<file path="config.mk">
export PLATFORM = asap7
export DESIGN_NAME = usr_shift_ctrl
export DESIGN_NICKNAME = d
export VERILOG_FILES = /design/src/rtl/usr_shift_ctrl.sv
export SDC_FILE = /design/constraint.sdc
export NUM_CORES = 1
export LEC_CHECK = 0
export ABC_AREA = 1
export ABC_CLOCK_PERIOD_IN_PS = 520
export BUFFER_PORTS_ARGS = -buffer_cell BUFx2_ASAP7_75t_R
export CORE_MARGIN = 1.5
export CORE_UTILIZATION = 30
export CORNER = TC
export CTS_CLUSTER_SIZE = 40
export DETAILED_ROUTE_END_ITERATION = 8
export GPL_ROUTABILITY_DRIVEN = 0
export HOLD_SLACK_MARGIN = 8.0
export SLEW_MARGIN = 20
export SYNTH_ARGS = -nofsm -noshare
export SYNTH_HDL_FRONTEND = slang
export SYNTH_SLANG_ARGS = --single-unit
</file>
<file path="constraint.sdc">
# times in ps, capacitances in fF
create_clock -name clk -period 520 [get_ports clk]
set_input_delay 52 -clock clk [delete_from_list [all_inputs] [get_ports clk]]
set_output_delay 52 -clock clk [all_outputs]
set_load 0.5 [all_outputs]
</file>
<file path="src/rtl/usr_shift_ctrl.sv">
// usr_shift_ctrl: command sequencer for a 4-bit universal shift register.
// It takes one command at a time (load, shift right, shift left or rotate
// right) and drives the register's select and data inputs cycle by cycle.
module usr_shift_ctrl #(
  parameter int WIDTH = 4,
  parameter int CNT_W = 3
) (
  input  logic             clk,
  input  logic             rstN,
  input  logic             cmd_valid,
  output logic             cmd_ready,
  input  logic [1:0]       cmd_op,
  input  logic [CNT_W-1:0] cmd_count,
  input  logic [WIDTH-1:0] cmd_data,
  input  logic             ser_in_valid,
  input  logic             ser_in,
  output logic             ser_in_ready,
  input  logic [WIDTH-1:0] usr_q,
  output logic [1:0]       usr_select,
  output logic [WIDTH-1:0] usr_parallel_in,
  output logic             usr_serial_rightin,
  output logic             usr_serial_leftin,
  output logic             done
);

  typedef enum logic [1:0] {
    ST_IDLE  = 2'd0,
    ST_LOAD  = 2'd1,
    ST_SHIFT = 2'd2,
    ST_DONE  = 2'd3
  } state_t;

  localparam logic [1:0] OP_LOAD = 2'd0;
  localparam logic [1:0] OP_SHR  = 2'd1;
  localparam logic [1:0] OP_SHL  = 2'd2;
  localparam logic [1:0] OP_ROR  = 2'd3;

  localparam logic [1:0] SEL_HOLD  = 2'd0;
  localparam logic [1:0] SEL_RIGHT = 2'd1;
  localparam logic [1:0] SEL_LEFT  = 2'd2;
  localparam logic [1:0] SEL_LOAD  = 2'd3;

  localparam logic [CNT_W-1:0] CNT_ZERO = '0;
  localparam logic [CNT_W-1:0] CNT_ONE  = {{(CNT_W-1){1'b0}}, 1'b1};

  state_t           state_reg;
  logic [1:0]       op_reg;
  logic [CNT_W-1:0] remaining_reg;
  logic [WIDTH-1:0] data_reg;
  logic             step_fire;

  // Only bit 0 of the register is needed (rotate feedback).
  logic unused_q_bits;
  assign unused_q_bits = ^usr_q[WIDTH-1:1];

  // A shift step happens every SHIFT cycle for rotate, and only when a
  // serial bit is offered for the shifts that consume the stream.
  assign step_fire = (state_reg == ST_SHIFT) && ((op_reg == OP_ROR) || ser_in_valid);

  // Sequencer state and latched command fields.
  always_ff @(posedge clk) begin
    if (!rstN) begin
      state_reg     <= ST_IDLE;
      op_reg        <= OP_LOAD;
      remaining_reg <= CNT_ZERO;
      data_reg      <= '0;
    end else begin
      case (state_reg)
        ST_IDLE: begin
          if (cmd_valid) begin
            op_reg        <= cmd_op;
            remaining_reg <= cmd_count;
            data_reg      <= cmd_data;
            if (cmd_op == OP_LOAD)
              state_reg <= ST_LOAD;
            else if (cmd_count == CNT_ZERO)
              state_reg <= ST_DONE;
            else
              state_reg <= ST_SHIFT;
          end
        end
        ST_LOAD: state_reg <= ST_DONE;
        ST_SHIFT: begin
          if (step_fire) begin
            remaining_reg <= remaining_reg - CNT_ONE;
            if (remaining_reg == CNT_ONE)
              state_reg <= ST_DONE;
          end
        end
        default: state_reg <= ST_IDLE;
      endcase
    end
  end

  assign usr_parallel_in = data_reg;

  // Output decode from state and latched fields.
  always_comb begin
    cmd_ready          = 1'b0;
    ser_in_ready       = 1'b0;
    usr_select         = SEL_HOLD;
    usr_serial_rightin = 1'b0;
    usr_serial_leftin  = 1'b0;
    done               = 1'b0;
    case (state_reg)
      ST_IDLE: cmd_ready = 1'b1;
      ST_LOAD: usr_select = SEL_LOAD;
      ST_SHIFT: begin
        case (op_reg)
          OP_SHR: begin
            ser_in_ready = 1'b1;
            if (ser_in_valid) begin
              usr_select         = SEL_RIGHT;
              usr_serial_rightin = ser_in;
            end
          end
          OP_SHL: begin
            ser_in_ready = 1'b1;
            if (ser_in_valid) begin
              usr_select        = SEL_LEFT;
              usr_serial_leftin = ser_in;
            end
          end
          OP_ROR: begin
            usr_select         = SEL_RIGHT;
            usr_serial_rightin = usr_q[0];
          end
          default: usr_select = SEL_HOLD;
        endcase
      end
      ST_DONE: done = 1'b1;
      default: cmd_ready = 1'b0;
    endcase
  end

endmodule

</file>
Word-level counts from Yosys, hierarchy flattened --
Cells that the tools add are included.
Operators by class: $add $sub $neg 1, multiply operators 0, div/mod/pow operators 0, $lt $le $gt $ge 0, equal/unequal tests 10, shift-type cells 0, multiplexer cells 22, bitwise logic cells 0, reductions and logical operators 10
Operators by type and width (count):
- 2-bit one-hot mux with 3 select lines | 2
- 1-bit 2-to-1 mux | 10
- 2-bit 2-to-1 mux | 5
- 2-bit == test, second input constant | 4
- 3-bit 2-to-1 mux | 2
- 3-bit one-hot mux with 2 select lines | 1
- 3-bit AND reduction | 2
- 2-bit by 1-bit == test with 1-bit output, second input constant | 2
- 2-bit zero test | 2
- 2-bit != test, second input constant | 2
- 2-bit one-hot mux with 2 select lines | 1
- 3-bit by 1-bit == test with 1-bit output, second input constant | 1
- 3-bit zero test | 1
- 3-bit by 1-bit subtractor with 3-bit output, second input constant | 1
- 2-bit by 1-bit != test with 1-bit output, second input constant | 1
- 1-bit one-hot mux with 2 select lines | 1
- 2-bit AND reduction | 1
- 2-bit nonzero test | 1
- 2-bit OR reduction | 1
- 1-bit logical AND | 1
- 1-bit logical OR | 1
Word-level totals: register bits 11, bits in latches 0, memory bits (writable) 0, memory bits (read-only) 0, bits of input ports 18, output and inout bits 11, word-level logic and storage cells 47, memories kept 0

Longest topological paths before layout --
Gate-level depths: netlist of the first run.
depth after elaboration 5, gate-level depth with buffers 7, depth with buffers taken out 6

Worst setup path before layout of the first run --
No wires, ideal clock.
path kind reg-to-output, from reg state_reg[0], to out usr_serial_rightin, data arrival time 165.8 ps, data required time 468.0 ps, path slack 302.2 ps, cell stages (with the launch flop) 7, path through DFFHQNx1 -> BUFx6f -> INVx1 -> NOR2x2 -> NAND2x1 -> OR3x1 -> NAND2x1
On the way: cells in the longest elaborated chain, start to end 2
RTL lines:
- from (decl) | RTL line 46 | state_t state_reg;
- from (signal assigned) | RTL line 63 | state_reg <= ST_IDLE;
- from (signal assigned) | RTL line 75 | state_reg <= ST_LOAD;
- from (signal assigned) | RTL line 77 | state_reg <= ST_DONE;
- 2-bit == test | RTL line 105 | case (state_reg)
- 1-bit 2-to-1 mux | RTL line 105
- to (decl) | RTL line 21 | output logic usr_serial_rightin,
No other way between the ends.

Worst setup path after layout of the first run --
Ends and elaborated chain as after synthesis.

==> qor.yml, run 1 <==
routing:
  route.antenna.remaining_nets: 0
  drtIter0Drc: 0
  wl_per_cell_um: 1.36
  drcViolationCount: 0
  firstDrtPassIters: 1
  routed-via-count: 849
  vias_per_cell: 5.18
  drt-total-wl_um: 223
clock_network:
  clock_tree.root_cell: "BUFx2"
  cts.reportedPaths.clkPinSlew_ps: 25
  clk_latency_ps: 42
  cts_buffers: 3
  clk_path_buf_depth: 2
  hold_buffers: 0
  cts.repair.resized: 0
  clkSinkCount: 11
  cts_setup_buffers: 0
  cts_tree: "built"
  h-tree-depth: 1
synth:
  synth.cell_area_um2: 11.1
  syn_inst: 94
  synth_top_area_cell: "DFFHQNx1"
  netlist_top_cells_count: "15 x INVx1, 13 x OA21x2, 11 x DFFHQNx1, 9 x NAND2x1"
  synth.most_common_cell: "INVx1"
  ys.flop_type: "DFFHQNx1"
  synth-seq-area-share: 0.289
  yosysWarnings: 1
  synthTopCellsByArea: "DFFHQNx1 29%, OA21x2 12%, OAI21x1 8.4%"
  synth_xor_area_frac: 0.0144
  yosysTopAreaCellShare: 0.289
  syn_area_per_cell_um2: 0.118
  synthAdderAreaFrac: 0
  synth-compound-area-share: 0.301
  synthesis.nets: 112
  ys_async_sr_fraction: 0
  synth_comb_area_leader: "compound AO/OA/AOI/OAI gates"
  yosys.area_share.simple: 0.294
  synth.distinct_cells: 22
  synth_seq_cells: 11
layout:
  multi_input_area_um2: 6.77
  largest_reg_flops: 4
  fill_cells: 191
  area_growth_pct: 28.5
  nNetsFinal: 139
  diodes: 0
  postLayoutCoreUtil: 0.397
  seq_area_um2: 3.21
  drive_gt1_frac: 0.433
floorplanning:
  num_rows: 22
  io_pins: 29
  die-area_um2: 82.5
  die_w_um: 9.09
  core_area_um2: 35.9
  chipHeight_um: 9.09
  start_util: 0.309
critical_path:
  critPathSlowestCell: "DFFHQNx1"
  critical_path_class: "register to output pin"
  cpMostUsedCell: "NAND2x1"
  arrival_ps: 278
  cp-end-kind: "output pin"
  required_ps: 468
  cp_max_fo: 7
  crit_chain: "INVx1 > NOR2x2 > NAND2x1 > OR3x1 > NAND2x1 > BUFx2"
  startpoint_type: "register"
  cp_slowest_stage_delay_ps: 93
global_routing:
  grt_pass1_vias: 853
  grt_overflow: 0
  grt_max_degree: 11
  track_usage: 0.0372
  grt_first_pass_wirelength_um: 376
place:
  pre_cts_ws_ps: 238
  io_buffers: 25
  post-dp-hpwl_um: 190
sta:
  fin_setup_tns_ps: 0
  min_period_ps: 330
  drv_slew: 0
  setup_viol: 0
  rsz0062_at_grt: "no"
  clock-skew-final_ps: 3.88
  maxSlewHeadroom: 0.707
  hold_violations: 0
  fmax_mhz: 3030
  tightest_slew_ps: 93.7
  fin_ws_ps: 190
  post-route-period-util: 0.635
power:
  power_density_nw_per_um2: 6320
  ir_drop_uv: 1520
  p_leak_nw: 11.0
flow_run:
  drv_cap: 0
run_status:
  status: "complete, no violations"
min_path:
  hold_path.class: "input pin to register"
layout make-up:
type | instances | share of cell area
inverter | 17 | 0.0541
clock buffer | 4 | 0.0296
tap | 44 | 0.0899
multi-input combinational | 63 | 0.474
sequential | 11 | 0.225
timing repair buffer | 25 | 0.128
final timing paths:
| path | to | from | slack [ps] | depth (start not counted) |
|---|---|---|---|---|
| max reg2reg | remaining_reg[1] | state_reg[0] | 280 | 5 |
| min | usr_parallel_in[2] | cmd_data[2] | 30 | 2 |
| min reg2reg | remaining_reg[2] | remaining_reg[2] | 82 | 3 |
| max | usr_serial_rightin | state_reg[0] | 190 | 6 |
routing by layer:
metal	routed length [um]	GRT usage	up-vias
M7	0	0	-
M6	0	0	0
M5	9	0.0187	0
M4	33	0.0288	14
M3	93	0.0644	43
M2	87	0.0728	436
M1	-	-	356
worst max-delay path: cells and delay by family (launching register included):
kind	cells	cell delay (ps)
AND/OR/NAND/NOR	4	89
buffers and inverters	2	52
flip-flops	1	93
through the flow:
stage | hold WS, ps | cells | power [mW] | area [um^2]
final | 30.2 | 164 | 0.0902 | 14.3
after global routing | 27.4 | 164 | 0.0937 | 14.3
after CTS | 29.8 | 164 | 0.0909 | 14.3
after detailed placement | 79.5 | 160 | 0.0684 | 13.9
after global placement | 79.3 | 160 | 0.0681 | 13.9
after floorplan | 62.8 | 94 | 0.0624 | 11.1
layout by cell type (no fill, tap or decap), types with 4 or more instances in the layout:
cell and count:
OR3x1 4, NAND2x1 9, BUFx2 28, DFFHQNx1 11, AOI21x1 5, INVx1 15
OA21x2 13, NOR2x2 4, NOR2x1 8, OAI21x1 8
power by group:
part           switching (mW)  internal, mW
clock                 0.00927        0.0139
sequential            0.00456        0.0300
combinational          0.0178        0.0146
total                  0.0316        0.0585
cell families after synthesis:
kind of cell              after synthesis
AOI/OAI and AO/OA                      30
xor gates and xnor gates                1
buffers and inverters                  20
DFF                                    11
and+or+nand+nor                        32
Power figures use the tool's default switching activity.
==> run 2, diff against run 1 <==
--- a/config.mk
+++ b/config.mk
@@ -6,7 +6,7 @@
 export NUM_CORES = 1
 export LEC_CHECK = 0
 export ABC_AREA = 1
-export ABC_CLOCK_PERIOD_IN_PS = 520
+export ABC_CLOCK_PERIOD_IN_PS = 320
 export BUFFER_PORTS_ARGS = -buffer_cell BUFx2_ASAP7_75t_R
 export CORE_MARGIN = 1.5
 export CORE_UTILIZATION = 30
==> constraint.sdc (replaced) <==
# times in ps, capacitances in fF
create_clock -name clk -period 320 [get_ports clk]
set_input_delay 32 -clock clk [delete_from_list [all_inputs] [get_ports clk]]
set_output_delay 32 -clock clk [all_outputs]
set_load 0.5 [all_outputs]
==> run 2 against run 1 <==
  * Worst setup slack got worse by 160 ps
  * First-iteration DRC count increased by 2
  * Clock-buffer cell count unchanged
  * Design area increased by 0.61%
  * Non-clock buffer count increased by 1
  * Clock skew decreased by 0.30 ps
  * Combinational power increased by 63%
  * Largest power group unchanged
==> qor.yml, run 2 (synthesized netlist as in run 1, its figures left out) <==
critical_path:
  path_delay_family: "flip-flops"  # unchanged
  r2r_start: "state_reg[1]"  # was state_reg[0]
  rrSetupSlack_ps: 86  # was 280 ps
  required_ps: 288  # was 468 ps
  arrival_ps: 262  # was 278 ps
  worstRegToRegCells: 5  # unchanged
  timing.rr.end: "remaining_reg[0]"  # was remaining_reg[1]
  critical_path_class: "register to output pin"  # unchanged
  crit_chain: "INVx2 > NAND2x2 > OR4x1 > NAND2x1 > BUFx2"  # was INVx1 > NOR2x2 > NAND2x1 > OR3x1 > NAND2x1 > BUFx2
  startpoint_type: "register"  # unchanged
  crit_buf_inv: 2  # unchanged
  critical_path_depth: 5  # was 6
  critPathSlowestCell: "DFFHQNx1"  # unchanged
  cp-end-kind: "output pin"  # unchanged
  cp_slowest_stage_delay_ps: 89  # was 93 ps
  cp_max_fo: 7  # unchanged
global_routing:
  track_usage: 0.0368  # was 0.0372
  grt_overflow: 0  # unchanged
  grt_pass1_vias: 860  # was 853
  grt_first_pass_wirelength_um: 371  # was 376 um
  grt_max_degree: 11  # unchanged
power:
  swShare: 0.353  # was 0.351
  seq_power_share: 0.384  # about the same
  p_int_mw: 0.0954  # was 0.0585 mW
  p_switching_mw: 0.0520  # was 0.0316 mW
  power_density_nw_per_um2: 10300  # was 6320 nW/um^2
  ir_drop_uv: 1980  # was 1520 uV
  power_frac_clock: 0.258  # was 0.257
  comb_power_share: 0.358  # was 0.359
  p_leak_nw: 11.1  # was 11.0 nW
clock_network:
  cts_setup_buffers: 0  # unchanged
  cts_tree: "built"  # unchanged
  h-tree-depth: 1  # unchanged
  clkSinkCount: 11  # unchanged
  clk_latency_ps: 42  # about the same
  cts_buffers: 3  # unchanged
  cts.reportedPaths.clkPinSlew_ps: 25  # about the same
  clock_tree.root_cell: "BUFx2"  # unchanged
  clk_path_buf_depth: 2  # unchanged
min_path:
  whs_endpoint: "usr_parallel_in[0]"  # was usr_parallel_in[2]
  hold_path.class: "input pin to register"  # unchanged
  hold_depth: 2  # unchanged
  worstHoldStart: "cmd_data[0]"  # was cmd_data[2]
sta:
  rsz0062_at_grt: "no"  # unchanged
  hold_violations: 0  # unchanged
  clock-skew-final_ps: 3.58  # was 3.88 ps
  maxSlewHeadroom: 0.719  # was 0.707
  fin_setup_tns_ps: 0  # unchanged
  setup_viol: 0  # unchanged
  min_period_ps: 294
  tightest_slew_ps: 90.0  # was 93.7 ps
  drv_slew: 0  # unchanged
  fmax_mhz: 3400
  post-route-period-util: 0.919
layout:
  drive_gt1_frac: 0.446  # was 0.433
  fill_cells: 198  # was 191
  nNetsFinal: 140  # was 139
  largest_reg_flops: 4  # unchanged
  fin_cells: 165  # was 164
  area_growth_pct: 29.3  # was 28.5%
  diodes: 0  # unchanged
  postLayoutCoreUtil: 0.400  # was 0.397
  final_cell_mix: "29 x BUFx2, 15 x INVx1, 13 x OA21x2, 10 x DFFHQNx1, 9 x NAND2x1"  # was 28 x BUFx2, 15 x INVx1, 13 x OA21x2, 11 x DFFHQNx1, 9 x NAND2x1
  layout_commonest_cell: "BUFx2"  # unchanged
routing:
  vias_per_cell: 5.05  # was 5.18
  wl_per_cell_um: 1.38  # was 1.36 um
  route.antenna.remaining_nets: 0  # unchanged
  drt-total-wl_um: 227  # was 223 um
  drtIter0Drc: 2  # was 0
  routed-via-count: 833  # was 849
  drcViolationCount: 0  # unchanged
  firstDrtPassIters: 2  # was 1
floorplanning:
  core_area_um2: 35.9  # unchanged
  io_pins: 29  # unchanged
  die-area_um2: 82.5  # unchanged
  start_util: 0.309  # unchanged
  num_rows: 22  # unchanged
  chipHeight_um: 9.09  # unchanged
  die_w_um: 9.09  # unchanged
place:
  io_buffers: 25  # unchanged
  place_inst: 160  # unchanged
  post-dp-hpwl_um: 190  # unchanged
flow_run:
  drv_cap: 0  # unchanged
run_status:
  status: "complete, no violations"  # unchanged
## run 2: cell types whose count changed in the layout (fill, tap and decap cells not counted)
cell / delta
BUFx2: +1
DFFHQNx1: -1
DFFHQNx2: +1
## run 2: how the worst max path moves through the flow
stage	start	endpoint	slack (ps)
final	state_reg[1]	usr_serial_rightin	26
after global routing	state_reg[1]	usr_serial_rightin	16
after CTS	state_reg[0]	usr_serial_rightin	10
after detailed placement	state_reg[0]	usr_serial_rightin	60
after global placement	state_reg[0]	usr_serial_rightin	63
after floorplan	state_reg[0]	usr_serial_rightin	122
## run 2: layer usage
layer  routed length, um  track usage  vias to the layer above
M7                     0            0                        -
M6                     0            0                        0
M5                    10       0.0182                        0
M4                    32       0.0272                       11
M3                    94       0.0660                       43
M2                    89       0.0705                      421
M1                     -            -                      358
## run 2: final cells by class
class | count | area (um^2) | area share
timing repair buffer | 26 | 1.90 | 0.132
multi-input combinational | 63 | 6.77 | 0.471
sequential | 11 | 3.22 | 0.224
clock buffer | 4 | 0.423 | 0.0294
tap | 44 | 1.28 | 0.0893
inverter | 17 | 0.773 | 0.0538
## run 2: worst register-to-register path, stage by stage, from the launching register on
cell and delay [ps]:
DFFHQNx1 89, NAND2x2 38, NOR2x2 27, AOI21x1 30, NOR2x1 25, NOR2x2 13
## run 2: per-stage QoR
| stage | power, mW | setup slack, ps | instance area [um^2] | hold WS (ps) |
|---|---|---|---|---|
| floorplan | 0.101 | 122 | 11.1 | 42.8 |
| global placement | 0.111 | 62.8 | 13.9 | 59.3 |
| detailed placement | 0.111 | 60.4 | 13.9 | 59.6 |
| CTS | 0.148 | 9.89 | 14.3 | 9.87 |
| global route | 0.153 | 15.8 | 14.4 | 8.28 |
| finish | 0.147 | 26.1 | 14.4 | 9.97 |
## run 2: power groups by stage
stage	clock [mW]	sequential (mW)	combinational [mW]
after floorplan	0	0.0547	0.0467
after CTS	0.0383	0.0565	0.0533
after global routing	0.0397	0.0570	0.0561
final	0.0381	0.0566	0.0528
after global placement	0	0.0580	0.0526
after detailed placement	0	0.0581	0.0531
## run 2: timing repair
action | 4_1_cts | 5_1_grt
resized for setup | 0 | 1
hold buffers | 0 | 1
setup endpoints to repair | 0 | 1
endpoints found under the hold margin | 0 | 1
==> run 3, diff against run 2 <==
--- a/config.mk
+++ b/config.mk
@@ -15,6 +15,7 @@
 export DETAILED_ROUTE_END_ITERATION = 8
 export GPL_ROUTABILITY_DRIVEN = 0
 export HOLD_SLACK_MARGIN = 8.0
+export REMOVE_ABC_BUFFERS = 1
 export SLEW_MARGIN = 20
 export SYNTH_ARGS = -nofsm -noshare
 export SYNTH_HDL_FRONTEND = slang
==> run 3 against run 2 <==
  * First-iteration DRC count shrank 100%
  * Critical path depth unchanged
  * Register-to-register slack improved by 4 ps
  * Design area decreased by 0.91%
  * Non-clock buffer count unchanged
  * Clock power fell by 31%
  * Power is 7.8% lower
  * Maximum frequency grew 1.6%
  * Final cell count unchanged
  * Hold slack gained 3.2 ps
  * Critical path type unchanged
  * Largest power group unchanged
==> qor.yml, run 3 (synthesized netlist as in run 1, its figures left out) <==
layout:
  largest_reg_flops: 4  # unchanged
  nNetsFinal: 140  # unchanged
  drive_gt1_frac: 0.438  # was 0.446
  layout_commonest_cell: "BUFx2"  # unchanged
  area_growth_pct: 28.1  # was 29.3%
  fin_cells: 165  # unchanged
  diodes: 0  # unchanged
  final_cell_mix: "29 x BUFx2, 15 x INVx1, 13 x OA21x2, 11 x DFFHQNx1, 9 x NAND2x1"  # was 29 x BUFx2, 15 x INVx1, 13 x OA21x2, 10 x DFFHQNx1, 9 x NAND2x1
place:
  post-dp-hpwl_um: 192  # was 190 um
  io_buffers: 25  # unchanged
  place_inst: 161  # was 160
clock_network:
  cts.reportedPaths.clkPinSlew_ps: 21  # was 25 ps
  h-tree-depth: 1  # unchanged
  hold_buffers: 0  # unchanged
  cts_buffers: 3  # unchanged
  clk_path_buf_depth: 2  # unchanged
  cts_tree: "built"  # unchanged
  clock_tree.root_cell: "BUFx2"  # unchanged
  cts.repair.resized: 0  # unchanged
  cts_setup_buffers: 0  # unchanged
  clkSinkCount: 11  # unchanged
  clk_latency_ps: 40  # was 42 ps
critical_path:
  crit_buf_inv: 2  # unchanged
  cp_slowest_stage_delay_ps: 86  # was 89 ps
  required_ps: 288  # about the same
  critPathSlowestCell: "DFFHQNx1"  # unchanged
  cp-end-kind: "output pin"  # unchanged
  critical_path_class: "register to output pin"  # unchanged
  startpoint_type: "register"  # unchanged
  path_delay_family: "flip-flops"  # unchanged
  cp_max_fo: 7  # unchanged
  crit_chain: "INVx2 > NAND2x2 > OR4x1 > NAND2x1 > BUFx2"  # unchanged
  rrSetupSlack_ps: 89  # was 86 ps
  arrival_ps: 257  # was 262 ps
floorplanning:
  num_rows: 22  # unchanged
  start_util: 0.309  # unchanged
  die-area_um2: 82.5  # unchanged
  die_w_um: 9.09  # unchanged
  core_area_um2: 35.9  # unchanged
  io_pins: 29  # unchanged
  chipHeight_um: 9.09  # unchanged
routing:
  firstDrtPassIters: 1  # was 2
  wl_per_cell_um: 1.36  # was 1.38 um
  drt-total-wl_um: 224  # was 227 um
  vias_per_cell: 5.24  # was 5.05
  route.antenna.remaining_nets: 0  # unchanged
  drcViolationCount: 0  # unchanged
  drtIter0Drc: 0  # was 2
  routed-via-count: 865  # was 833
sta:
  clock-skew-final_ps: 2.16  # was 3.58 ps
  setup_viol: 0  # unchanged
  hold_violations: 0  # unchanged
  post-route-period-util: 0.904  # was 0.919
  min_period_ps: 289  # was 294 ps
  tightest_slew_ps: 86.2  # was 90.0 ps
  fmax_mhz: 3460  # was 3400 MHz
  maxSlewHeadroom: 0.731  # was 0.719
  rsz0062_at_grt: "no"  # unchanged
  fin_setup_tns_ps: 0  # unchanged
  drv_slew: 0  # unchanged
min_path:
  hold_path.class: "input pin to register"  # unchanged
global_routing:
  grt_pass1_vias: 888  # was 860
  grt_max_degree: 11  # unchanged
  grt_overflow: 0  # unchanged
  track_usage: 0.0365  # was 0.0368
  grt_first_pass_wirelength_um: 367  # was 371 um
run_status:
  status: "complete, no violations"  # unchanged
power:
  ir_drop_uv: 1750  # was 1980 uV
  power_density_nw_per_um2: 9550  # was 10300 nW/um^2
  p_leak_nw: 10.9  # was 11.1 nW
flow_run:
  drv_cap: 0  # unchanged
==> run 3: path summary, 6_finish.rpt <==
path                                         start                 end  cells after the start
worst min-delay path                   cmd_data[3]  usr_parallel_in[3]                      2
worst min register to register  usr_parallel_in[2]  usr_parallel_in[2]                      3
worst max-delay path                  state_reg[1]  usr_serial_rightin                      5
worst max register to register        state_reg[1]    remaining_reg[1]                      5
==> run 3: worst reg2reg max path: stages, from the launching register on <==
cell and delay [ps]:
DFFHQNx1 86, NAND2x2 37, NOR2x2 27, AOI21x1 31
NOR2x1 26, NOR2x2 12
==> run 3: final cells by class <==
cell class	count	area, um^2
multi-input combinational	63	6.77
clock buffer	4	0.292
tap	44	1.28
fill	205	21.7
timing repair buffer	26	1.91
inverter	17	0.773
sequential	11	3.21
==> run 3: where the power goes <==
group	total, mW	switching, mW	internal (mW)
clock	0.0263	0.0136	0.0127
sequential	0.0549	0.00606	0.0489
combinational	0.0547	0.0305	0.0242
==> run 3: layer usage <==
layer | global-route usage | up-vias | wire (um)
M1 | - | 358 | -
M2 | 0.0669 | 452 | 87
M3 | 0.0692 | 38 | 97
M4 | 0.0247 | 17 | 26
M5 | 0.0192 | 0 | 12
M6 | 0 | 0 | 0
M7 | 0 | - | 0
==> run 3: through the flow <==
stage / setup slack (ps) / hold slack, ps / utilization / power (mW) / area (um^2)
2_1_floorplan: 92.4 / 33.8 / - / 0.0981 / 10.7
3_3_place_gp: 78.4 / 59.3 / 0.388 / 0.111 / 13.9
3_5_place_dp: 76.6 / 59.5 / 0.388 / 0.112 / 13.9
4_1_cts: 28.6 / 12.2 / 0.396 / 0.137 / 14.2
5_1_grt: 19.5 / 10.8 / 0.396 / 0.141 / 14.2
6_report: 30.7 / 13.2 / 0.396 / 0.136 / 14.2
